$ cat config.mk
export PLATFORM = asap7
export DESIGN_NAME = regfile_wb_arbiter
export DESIGN_NICKNAME = d
export VERILOG_FILES = /design/src/rtl/regfile_wb_arbiter_pkg.sv /design/src/rtl/regfile_wb_arbiter_wb_slot.sv /design/src/rtl/regfile_wb_arbiter.sv
export SDC_FILE = /design/constraint.sdc
export NUM_CORES = 1
export LEC_CHECK = 0
export ABC_CLOCK_PERIOD_IN_PS = 270
export BUFFER_PORTS_ARGS = -buffer_cell BUFx2_ASAP7_75t_R
export CAP_MARGIN = 5
export CORE_MARGIN = 0.75
export CORE_UTILIZATION = 57
export CORNER = TC
export CTS_BUF_LIST = BUFx8_ASAP7_75t_R
export DETAILED_ROUTE_END_ITERATION = 12
export HOLD_SLACK_MARGIN = 12.0
export PLACE_DENSITY = 0.86
export SLEW_MARGIN = 20
export SYNTH_ARGS = -nofsm -noshare
export SYNTH_HDL_FRONTEND = slang
export SYNTH_SLANG_ARGS = --single-unit
$ cat constraint.sdc
# times in ps, capacitances in fF
create_clock -name clk -period 270 [get_ports clk]
set_input_delay 13.5 -clock clk [delete_from_list [all_inputs] [get_ports clk]]
set_output_delay 13.5 -clock clk [all_outputs]
set_load 2 [all_outputs]
$ cat src/rtl/regfile_wb_arbiter_pkg.sv
// Shared widths, source encodings, slot payload and arbitration state for the
// register-file write-back arbiter.
package regfile_wb_arbiter_pkg;

  localparam int unsigned DATA_W   = 16;
  localparam int unsigned ADDR_W   = 3;
  localparam int unsigned NUM_REGS = 8;
  localparam int unsigned STALL_W  = 8;

  typedef enum logic {
    SRC_ALU = 1'b0,
    SRC_MEM = 1'b1
  } src_e;

  typedef enum logic [1:0] {
    ARB_IDLE     = 2'd0,
    ARB_ONE      = 2'd1,
    ARB_CONFLICT = 2'd2
  } arb_state_e;

  typedef struct packed {
    logic [ADDR_W-1:0] dest;
    logic [DATA_W-1:0] data;
  } wb_payload_t;

  // Saturating increment for the conflict counter.
  function automatic logic [STALL_W-1:0] sat_inc(input logic [STALL_W-1:0] v);
    return (v == {STALL_W{1'b1}}) ? v : v + STALL_W'(1);
  endfunction

endpackage

$ cat src/rtl/regfile_wb_arbiter_wb_slot.sv
// One write-back holding slot: full flag plus registered dest/data payload.
// Load and clear are never asserted together by the arbiter (load needs empty,
// clear needs full); clear is applied first so a stray overlap would reload.
module wb_slot
  import regfile_wb_arbiter_pkg::*;
(
  input  logic        clk,
  input  logic        rst_n,
  input  logic        load_i,
  input  logic        clear_i,
  input  wb_payload_t payload_i,
  output logic        full_o,
  output wb_payload_t payload_o
);

  logic        full_q, full_d;
  wb_payload_t payload_q, payload_d;

  // Next-state for the full flag and payload.
  always_comb begin
    full_d    = full_q;
    payload_d = payload_q;
    if (clear_i) full_d = 1'b0;
    if (load_i) begin
      full_d    = 1'b1;
      payload_d = payload_i;
    end
  end

  // Slot state register.
  always_ff @(posedge clk or negedge rst_n) begin
    if (!rst_n) begin
      full_q    <= 1'b0;
      payload_q <= '0;
    end else begin
      full_q    <= full_d;
      payload_q <= payload_d;
    end
  end

  assign full_o    = full_q;
  assign payload_o = payload_q;

endmodule

$ cat src/rtl/regfile_wb_arbiter.sv
// Register-file write-back arbiter: one holding slot each for ALU results and
// memory loads, one register-file write per cycle, pending-write scoreboard and
// a saturating count of conflict cycles.
// Optional feature macro WB_ROUND_ROBIN_EN: conflicts alternate between the two
// sources; when undefined MEM always beats ALU and no pointer is built.
module regfile_wb_arbiter
  import regfile_wb_arbiter_pkg::*;
(
  input  logic                clk,
  input  logic                reset,
  input  logic                alu_valid,
  output logic                alu_ready,
  input  logic [ADDR_W-1:0]   alu_dest,
  input  logic [DATA_W-1:0]   alu_data,
  input  logic                mem_valid,
  output logic                mem_ready,
  input  logic [ADDR_W-1:0]   mem_dest,
  input  logic [DATA_W-1:0]   mem_data,
  input  logic                issue_en,
  input  logic [ADDR_W-1:0]   issue_dest,
  output logic                rf_w_en,
  output logic [ADDR_W-1:0]   rf_dest,
  output logic [DATA_W-1:0]   rf_w_in,
  output logic [NUM_REGS-1:0] busy,
  output logic [STALL_W-1:0]  stall_cnt
);

  logic        alu_full, mem_full;
  wb_payload_t alu_pl, mem_pl, alu_in, mem_in;
  logic        alu_load_c, mem_load_c;
  logic        grant_alu_c, grant_mem_c;
  arb_state_e  arb_state_c;

  logic                rf_w_en_q, rf_w_en_d;
  logic [ADDR_W-1:0]   rf_dest_q, rf_dest_d;
  logic [DATA_W-1:0]   rf_w_in_q, rf_w_in_d;
  logic [NUM_REGS-1:0] busy_q, busy_d, busy_set_c, busy_clr_c;
  logic [STALL_W-1:0]  stall_cnt_q, stall_cnt_d;

`ifdef WB_ROUND_ROBIN_EN
  src_e last_q, last_d;
`endif

  assign alu_in     = '{dest: alu_dest, data: alu_data};
  assign mem_in     = '{dest: mem_dest, data: mem_data};
  // Ready comes straight from the full flops, so valid never loops into ready.
  assign alu_load_c = alu_valid & ~alu_full;
  assign mem_load_c = mem_valid & ~mem_full;

  wb_slot u_alu_slot (
    .clk       (clk),
    .rst_n     (reset),
    .load_i    (alu_load_c),
    .clear_i   (grant_alu_c),
    .payload_i (alu_in),
    .full_o    (alu_full),
    .payload_o (alu_pl)
  );

  wb_slot u_mem_slot (
    .clk       (clk),
    .rst_n     (reset),
    .load_i    (mem_load_c),
    .clear_i   (grant_mem_c),
    .payload_i (mem_in),
    .full_o    (mem_full),
    .payload_o (mem_pl)
  );

  // Classify slot occupancy and pick exactly one winner when any slot is full.
  always_comb begin
    arb_state_c = ARB_IDLE;
    grant_alu_c = 1'b0;
    grant_mem_c = 1'b0;
    case ({mem_full, alu_full})
      2'b01: begin
        arb_state_c = ARB_ONE;
        grant_alu_c = 1'b1;
      end
      2'b10: begin
        arb_state_c = ARB_ONE;
        grant_mem_c = 1'b1;
      end
      2'b11: begin
        arb_state_c = ARB_CONFLICT;
`ifdef WB_ROUND_ROBIN_EN
        if (last_q == SRC_MEM) grant_alu_c = 1'b1;
        else                   grant_mem_c = 1'b1;
`else
        grant_mem_c = 1'b1;
`endif
      end
      default: ;
    endcase
  end

  // Next-state for the write port, scoreboard and conflict counter.
  always_comb begin
    rf_w_en_d   = grant_alu_c | grant_mem_c;
    rf_dest_d   = rf_dest_q;
    rf_w_in_d   = rf_w_in_q;
    stall_cnt_d = stall_cnt_q;
    busy_set_c  = '0;
    busy_clr_c  = '0;
`ifdef WB_ROUND_ROBIN_EN
    last_d      = last_q;
`endif
    if (grant_mem_c) begin
      rf_dest_d = mem_pl.dest;
      rf_w_in_d = mem_pl.data;
`ifdef WB_ROUND_ROBIN_EN
      last_d    = SRC_MEM;
`endif
    end else if (grant_alu_c) begin
      rf_dest_d = alu_pl.dest;
      rf_w_in_d = alu_pl.data;
`ifdef WB_ROUND_ROBIN_EN
      last_d    = SRC_ALU;
`endif
    end
    if (arb_state_c == ARB_CONFLICT) stall_cnt_d = sat_inc(stall_cnt_q);
    // Set is applied after clear so a same-cycle issue keeps the bit pending.
    if (rf_w_en_q) busy_clr_c = NUM_REGS'(1) << rf_dest_q;
    if (issue_en)  busy_set_c = NUM_REGS'(1) << issue_dest;
    busy_d = (busy_q & ~busy_clr_c) | busy_set_c;
  end

  // Output and bookkeeping registers.
  always_ff @(posedge clk or negedge reset) begin
    if (!reset) begin
      rf_w_en_q   <= 1'b0;
      rf_dest_q   <= '0;
      rf_w_in_q   <= '0;
      busy_q      <= '0;
      stall_cnt_q <= '0;
    end else begin
      rf_w_en_q   <= rf_w_en_d;
      rf_dest_q   <= rf_dest_d;
      rf_w_in_q   <= rf_w_in_d;
      busy_q      <= busy_d;
      stall_cnt_q <= stall_cnt_d;
    end
  end

`ifdef WB_ROUND_ROBIN_EN
  // Last-granted source; reset as if ALU had just been served.
  always_ff @(posedge clk or negedge reset) begin
    if (!reset) last_q <= SRC_ALU;
    else        last_q <= last_d;
  end
`endif

  assign alu_ready = ~alu_full;
  assign mem_ready = ~mem_full;
  assign rf_w_en   = rf_w_en_q;
  assign rf_dest   = rf_dest_q;
  assign rf_w_in   = rf_w_in_q;
  assign busy      = busy_q;
  assign stall_cnt = stall_cnt_q;

endmodule

==> results of run 1 <==
==> state kept, by name, summed over array words and instances (netlist names) <==
signal	count
busy	8
rf_dest	3
rf_w_en	1
rf_w_in	16
stall_cnt	8
u_alu_slot.full_o	1
u_alu_slot.payload_o	19
u_mem_slot.full_o	1
u_mem_slot.payload_o	19
==> through the flow <==
stage	hold slack (ps)	setup slack (ps)	instance area, µm²
CTS	12.0	14.9	70.1
finish	12.7	14.9	70.3
global route	12.6	7.61	70.3
floorplan	-7.66	37.6	54.6
detailed placement	38.3	33.7	62.1
global placement	38.0	43.6	62.1
==> cell usage in the layout (no fill, tap or decap), drive strengths merged, types with 11 or more instances in the layout <==
master and count:
NOR2 21, BUF 186, INV 87, NAND2 26, OR4 11, OA211 19
AND3 18, TIEHI 76, AO21 56, DFFASRHQN 76
==> area by class of cell <==
cell class | instances | area [µm²] | share of cell area (%)
Clock buffer | 9 | 1.57 | 2.24
Inverter | 80 | 3.50 | 4.98
Multi-Input combinational cell | 181 | 17.2 | 24.5
Tie cell | 76 | 3.32 | 4.73
Timing Repair Buffer | 177 | 13.3 | 19.0
Tap cell | 68 | 1.98 | 2.82
Sequential cell | 76 | 28.8 | 41.0
Clock inverter | 7 | 0.525 | 0.747
==> path summary, 6_finish.rpt <==
check	slack, ps	endpoint	cells past startpoint
setup / recovery	15	alu_ready	3
hold / removal	13	u_alu_slot.payload_o[8]$_DFFE_PN0P_	4
setup reg to reg	32	rf_w_in[9]$_DFFE_PN0P_	5
hold reg to reg	61	stall_cnt[7]$_DFFE_PN0P_	1
max in group asynchronous	189	busy[4]$_DFF_PN0_	5
min in group asynchronous	22	stall_cnt[2]$_DFFE_PN0P_	5
==> where the power goes <==
group	switching [mW]	internal (mW)
clock	0.124	0.123
combinational	0.172	0.175
sequential	0.0596	0.383
total	0.355	0.682
==> kinds of logic after synthesis <==
| group | synth area share [%] |
|---|---|
| compound gates | 18.1 |
| xor+xnor | 0.625 |
| buf+inv | 10.2 |
| flops | 56.2 |
| other cells | 0.0853 |
| simple gates | 14.9 |
==> layer usage <==
metal | track usage, % | vias up | wire length (µm)
M3 | 22.4 | 385 | 531
M1 | - | 1564 | -
M2 | 25.9 | 2205 | 349
M7 | 0 | - | 0
M4 | 2.38 | 58 | 140
M6 | 0 | 0 | 0
M5 | 3.58 | 0 | 41
==> critical path, delay by kind of cell, from the launching register on <==
kind,cells,cell delay [ps]
DFF,1,65
buffers and inverters,3,121
==> results.toml, run 1 <==
[cts]
cts_sinks = 76
cts_buffers = 9
cts-root-buf = "BUFx8"
clockBufferDepth = 2
ctsResizeCount = 0
path_clk_slew_ps = 16
cts_max_level = 3
cts_tree = "done"
cts_setup_buffers = 0
clock_latency_ps = 53
ctsHoldBuffers = 81

[yosys]
synth_most_common_cell = "INVx1"
yosysWarnings = 1
syn_area_per_cell_um2 = 0.143
syn_inst = 360
synth-seq-cells = 76
synth_area_um2 = 51.3
synth_top_area_share_pct = 56.2
synth.distinct_cells = 22
ys_top_cells_by_count = "INVx1 (80), DFFASRHQNx1 (76), AO21x1 (56)"
yosysTopAreaCell = "DFFASRHQNx1"
synth.area.top_cells = "DFFASRHQNx1 (56%), AO21x1 (9.5%), INVx1 (6.8%), NAND2x1 (4.4%), OA211x2 (4.3%)"
synth-main-ff-cell = "DFFASRHQNx1"
synthArstFlopShare_pct = 100
synth-seq-area-share_pct = 56.2

[placement]
port_buffers = 83
gp_congestion = 0.597
dp_cells = 574
hpwl_um = 706

[worst_hold_path]
min_path_type = "in -> reg"
hp-start = "alu_data[8]"

[setup_path]
critPathLaunchType = "flop"
path_cells = "BUFx6f, BUFx3, BUFx2"
crit_type = "reg -> out"
critPathMaxStageDelay_ps = 65
cp.required_ps = 257
regToRegStartpoint = "u_alu_slot.full_o$_DFFE_PN0P_"
cp.arrival_ps = 242
crit_slowest_cell = "DFFASRHQNx1"
crit_fanout = 44
end_kind = "output port"
worstSetupStartpoint = "u_alu_slot.full_o$_DFFE_PN0P_"

[die]
die_width_um = 11.0
dieArea_um2 = 121
die_h_um = 11.0
design.portCount = 84
core_um2 = 86.8
rows = 34
initial_core_util_pct = 59.1

[sta]
fin_skew_ps = 3.77
slew_viol_final = 0
tightest_slew_ps = 166
finalHoldViolations = 0
finalCritPeriodShare_pct = 94.5
finalSetupTns_ps = 0
relSlewSlack_pct = 48.3
max_freq_mhz = 3920
fin_crit_ps = 255
grt_setup_unrepaired = "no"
setup_viol = 0

[power]
peakVddDrop_uv = 5240
p_total_mw = 1.04
p_leak_nw = 44.4
powerDensity_mw_per_mm2 = 14800

[finish]
drive_above_1_share_pct = 36.8
final_util_pct = 81.0
areaGrowthSynthToFinish_pct = 37.0
nFillCells = 354
fin_cells = 674
diodes = 0
finalNetCount = 647

[route]
drt_iter0_markers = 149
viasPerCell = 6.25
dr.pass1.iters = 4
drtAntennaViolNets = 0
routed_wl_mm = 1.06
drc = 0
wl_per_cell_um = 1.58
vias = 4212

[run_status]
outcome = "complete, no violations"

[global_routing]
grt_pass1_wl_mm = 1.76
grt_overflow_total = 0
grt_max_degree = 77
grt_pass1_vias = 3856
grtUsageTotal_pct = 11.0

[run]
maxCapViolations = 0
Power figures use the tool's default switching activity.
==> run 2: changes to the inputs <==
--- a/config.mk
+++ b/config.mk
@@ -8,7 +8,6 @@
 export ABC_CLOCK_PERIOD_IN_PS = 270
 export BUFFER_PORTS_ARGS = -buffer_cell BUFx2_ASAP7_75t_R
 export CAP_MARGIN = 5
-export CORE_MARGIN = 0.75
 export CORE_UTILIZATION = 57
 export CORNER = TC
 export CTS_BUF_LIST = BUFx8_ASAP7_75t_R
==> run 2 against run 1 <==
Net effect: routed wire length grew 4.3%; clock skew is essentially flat; design area grew 1.2%; maximum frequency grew 7.8%; register-to-register slack is essentially flat; clock power grew 6%; first-iteration DRC count grew 21%; non-clock buffer count grew 9; core utilization grew 0.99 points; critical path type is now reg -> reg; critical endpoint is now u_alu_slot.payload_o[16]$_DFFE_PN0P_; largest cell class unchanged.
==> results.toml, run 2 (synthesis gave the netlist of run 1 again) <==
[power]
peakVddDrop_uv = 5320
p_leak_nw = 45.4
powerDensity_mw_per_mm2 = 14900

[cts]
cts-root-buf = "BUFx8"
cts_buffers = 9
path_clk_slew_ps = 16
ctsHoldBuffers = 90
ctsResizeCount = 0
cts_tree = "done"
cts_sinks = 76
cts_max_level = 3
clock_latency_ps = 54
cts_setup_buffers = 0
clockBufferDepth = 2

[finish]
drive_above_1_share_pct = 37.7
ff_latch_area_um2 = 28.8
finalNetCount = 656
layout_common_cells = "BUFx2 (176), INVx1 (81), DFFASRHQNx1 (76), TIEHIx1 (76), AO21x1 (56)"
multi_input_area_um2 = 17.2
final_common_cell = "BUFx2"
final_cell_area_um2 = 71.2
nFillCells = 362
areaGrowthSynthToFinish_pct = 38.7
diodes = 0

[sta]
fin_skew_ps = 3.78
setup_viol = 0
grt_setup_unrepaired = "no"
finalHoldViolations = 0
finalCritPeriodShare_pct = 87.6
tightest_slew_ps = 141
slew_viol_final = 0
max_freq_mhz = 4230
fin_crit_ps = 237
finalSetupTns_ps = 0
relSlewSlack_pct = 55.8

[setup_path]
worstSetupStartpoint = "u_alu_slot.full_o$_DFFE_PN0P_"
end_kind = "flop"
critPathLaunchType = "flop"
cp.required_ps = 305
crit_fanout = 37
crit_slowest_cell = "DFFASRHQNx1"
critPathMaxStageDelay_ps = 69
cp.arrival_ps = 272
path_cells = "BUFx10, NAND2x1, BUFx6f, OA21x2"
crit_type = "reg -> reg"
regToRegStartpoint = "u_alu_slot.full_o$_DFFE_PN0P_"

[route]
drc = 0
drt-m2-wl_um = 362
dr.pass1.iters = 4
viasPerCell = 6.11
vias = 4172
drtAntennaViolNets = 0
wl_per_cell_um = 1.62
wl_m3_um = 562
m4_length_um = 137
routed_wl_mm = 1.11
drt_iter0_markers = 181

[run]
maxCapViolations = 0

[worst_hold_path]
min_path_type = "in -> reg"
hp-start = "alu_dest[2]"

[global_routing]
grt_pass1_wl_mm = 1.83
grt_pass1_vias = 3926
grt_overflow_total = 0
grtUsageTotal_pct = 10.6
grt_max_degree = 77

[placement]
hpwl_um = 726
port_buffers = 83
postPlaceCellArea_um2 = 62.1
gp_congestion = 0.529

[die]
dieArea_um2 = 132
initial_core_util_pct = 59.1
design.portCount = 84
die_h_um = 11.5
die_width_um = 11.5
rows = 34
core_um2 = 86.8

[run_status]
outcome = "complete, no violations"
-- run 2: cell count changes in the layout (fill, tap and decap cells not counted), moves of 2 or more --
cell    before  now
BUFx10       0    2
BUFx2      167  176
BUFx6f       5    2
BUFx8        9   11
INVx4        2    0
-- run 2: worst max-delay path, delay by kind of cell, from the launching register on --
family,cells,cell delay [ps]
buffers and inverters,2,75
flip-flops,1,69
AO/OA/AOI/OAI,1,24
AND/OR/NAND/NOR,1,45
-- run 2: worst paths after layout --
check                                                       endpoint  slack, ps  cells past startpoint
worst max register to register  u_alu_slot.payload_o[16]$_DFFE_PN0P_         33                      4
worst max-delay path            u_alu_slot.payload_o[16]$_DFFE_PN0P_         33                      4
worst min register to register              stall_cnt[7]$_DFFE_PN0P_         60                      1
max in group asynchronous                    rf_w_in[15]$_DFFE_PN0P_        204                      5
min in group asynchronous                   stall_cnt[6]$_DFFE_PN0P_         21                      5
worst min-delay path            u_alu_slot.payload_o[18]$_DFFE_PN0P_         13                      4
-- run 2: metal layers --
layer  track usage [%]  vias to the layer above  share of wire (%)
M1                   -                     1582                  -
M2                23.5                     2186                 33
M3                21.7                      353                 51
M4                3.79                       51                 12
M5                3.33                        0                4.2
M6                   0                        0                  0
M7                   0                        -                  0
-- run 2: per-stage QoR --
stage                     hold WS [ps]  worst slack [ps]  util (%)  power, mW  cells
after floorplan                  -7.66              37.6         -      0.673    435
after global placement            38.0              45.9      71.6      0.763    574
after detailed placement          38.3              44.0      71.6      0.769    574
after CTS                         12.6              40.2      81.8       1.06    680
after global routing              12.5              24.5      82.0       1.09    683
final                             12.9              33.4      82.0       1.06    683
-- run 2: layout make-up --
type	count	share of cell area, %
sequential	76	40.5
timing repair buffer	186	19.8
clock inverter	5	0.451
inverter	80	4.92
tie	76	4.67
tap	68	2.79
multi-input combinational	181	24.2
clock buffer	11	2.70
-- run 2: power by group --
part           internal, mW  switching (mW)
Combinational         0.181           0.174
Clock                 0.144           0.119
Sequential            0.383          0.0594
Total                 0.708           0.352
==> run 3: changes to the inputs <==
--- a/config.mk
+++ b/config.mk
@@ -8,12 +8,12 @@
 export ABC_CLOCK_PERIOD_IN_PS = 270
 export BUFFER_PORTS_ARGS = -buffer_cell BUFx2_ASAP7_75t_R
 export CAP_MARGIN = 5
-export CORE_UTILIZATION = 57
+export CORE_UTILIZATION = 30
 export CORNER = TC
 export CTS_BUF_LIST = BUFx8_ASAP7_75t_R
 export DETAILED_ROUTE_END_ITERATION = 12
 export HOLD_SLACK_MARGIN = 12.0
-export PLACE_DENSITY = 0.86
+export PLACE_DENSITY = 0.54
 export SLEW_MARGIN = 20
 export SYNTH_ARGS = -nofsm -noshare
 export SYNTH_HDL_FRONTEND = slang
==> run 3 against run 2 <==
Net effect: via count fell by 2.7%; sequential share of layout area decreased by 0.60 points; maximum frequency down 2.1%; critical path depth grew 2; setup slack got worse by 5.0 ps; clock skew decreased by 0.69 ps; die area increased by 72%; clock power rose by 5%; non-clock buffer count increased by 3; highest routed layer unchanged; sequential power barely moved.
==> results.toml, run 3 (synthesis gave the netlist of run 1 again) <==
[run_status]
outcome = "complete, no violations"

[global_routing]
grt_pass1_wl_mm = 1.91
grt_overflow_total = 0
grtUsageTotal_pct = 6.51
grt_pass1_vias = 4144
grt_max_degree = 64

[cts]
ctsResizeCount = 0
cts-root-buf = "BUFx8"
clockBufferDepth = 2
cts_tree = "done"
cts_buffers = 9
clock_latency_ps = 54
cts_max_level = 3
path_clk_slew_ps = 16
cts_sinks = 76
ctsHoldBuffers = 95
cts_setup_buffers = 0

[sta]
finalCritPeriodShare_pct = 89.5
fin_crit_ps = 242
whs_ps = 13.0
tightest_slew_ps = 116
relSlewSlack_pct = 63.9
slew_viol_final = 0
finalHoldViolations = 0
setup_viol = 0
max_freq_mhz = 4140
grt_setup_unrepaired = "no"
finalSetupTns_ps = 0
setup_slack_ps = 28.3
fin_skew_ps = 3.09

[route]
top_layer = "M5"
drtAntennaViolNets = 0
m4_length_um = 101
routed_wl_mm = 1.15
drt-m2-wl_um = 456
wl_m3_um = 548
drt_iter0_markers = 91
vias = 4061
wl_per_cell_um = 1.61
drc = 0
dr.pass1.iters = 4
viasPerCell = 5.69

[setup_path]
crit_fanout = 25
path_cells = "BUFx6f, AND2x2, BUFx3, NOR2x1, AO21x1, BUFx2"
cp.arrival_ps = 278
r2r_cells = 6
r2r_slack_ps = 28
crit_type = "reg -> reg"
worstSetupStartpoint = "u_mem_slot.full_o$_DFFE_PN0P_"
crit_family = "buffers and inverters"
critPathLaunchType = "flop"
regToRegStartpoint = "u_mem_slot.full_o$_DFFE_PN0P_"
crit_slowest_cell = "DFFASRHQNx1"
end_kind = "flop"
cp.required_ps = 307
worstReg2RegEnd = "u_mem_slot.payload_o[5]$_DFFE_PN0P_"
path_buf_inv = 3
critPathMaxStageDelay_ps = 64

[die]
initial_core_util_pct = 30.4
dieArea_um2 = 227
core_um2 = 169
rows = 48
die_h_um = 15.1
design.portCount = 84
die_width_um = 15.1

[finish]
drive_above_1_share_pct = 38.0
final_cell_area_um2 = 72.2
fin_cells = 714
layout_common_cells = "BUFx2 (178), INVx1 (81), DFFASRHQNx1 (76), TIEHIx1 (76), AO21x1 (56)"
finalNetCount = 659
final_common_cell = "BUFx2"
final_util_pct = 42.8
diodes = 0
areaGrowthSynthToFinish_pct = 40.8

[placement]
port_buffers = 83
hpwl_um = 789
gp_congestion = 0.586
place_worst_setup_slack_ps = 42.3
postPlaceCellArea_um2 = 62.9
dp_cells = 603

[power]
p_leak_nw = 45.6
powerDensity_mw_per_mm2 = 14800
p_total_mw = 1.07
peakVddDrop_uv = 3370

[worst_hold_path]
min_path_type = "in -> async"

[run]
maxCapViolations = 0
run 3: worst reg2reg max path, stage by stage (launching register included):
cell,delay (ps)
DFFASRHQNx1,64
BUFx6f,33
AND2x2,29
BUFx3,34
NOR2x1,28
AO21x1,18
BUFx2,18
run 3: layer usage:
| layer | GRT usage [%] | up-vias |
|---|---|---|
| M4 | 2.24 | 53 |
| M7 | 0 | - |
| M6 | 0 | 0 |
| M1 | - | 1588 |
| M3 | 12.4 | 216 |
| M5 | 2.81 | 0 |
| M2 | 14.5 | 2204 |
run 3: cell type report:
cell class                      count  area, µm²
Clock buffer                       12       2.10
Clock inverter                      4      0.277
Fill cell                         926       96.4
Inverter                           80       3.50
Multi-Input combinational cell    181       17.2
Sequential cell                    76       28.8
Tap cell                           96       2.80
Tie cell                           76       3.32
Timing Repair Buffer              189       14.2
run 3: power by group:
part           internal [mW]  switching (mW)  total, mW  leakage [nW]
clock                  0.155           0.121      0.276          3.15
sequential             0.383          0.0576      0.441          13.1
combinational          0.181           0.170      0.351          29.4
run 3: how the worst max path moves through the flow:
stage / to / depth (start not counted)
finish: u_mem_slot.payload_o[5]$_DFFE_PN0P_ / 6
global route: u_mem_slot.payload_o[5]$_DFFE_PN0P_ / 6
CTS: u_mem_slot.payload_o[5]$_DFFE_PN0P_ / 6
detailed placement: stall_cnt[7]$_DFFE_PN0P_ / 3
global placement: stall_cnt[7]$_DFFE_PN0P_ / 3
floorplan: stall_cnt[7]$_DFFE_PN0P_ / 4
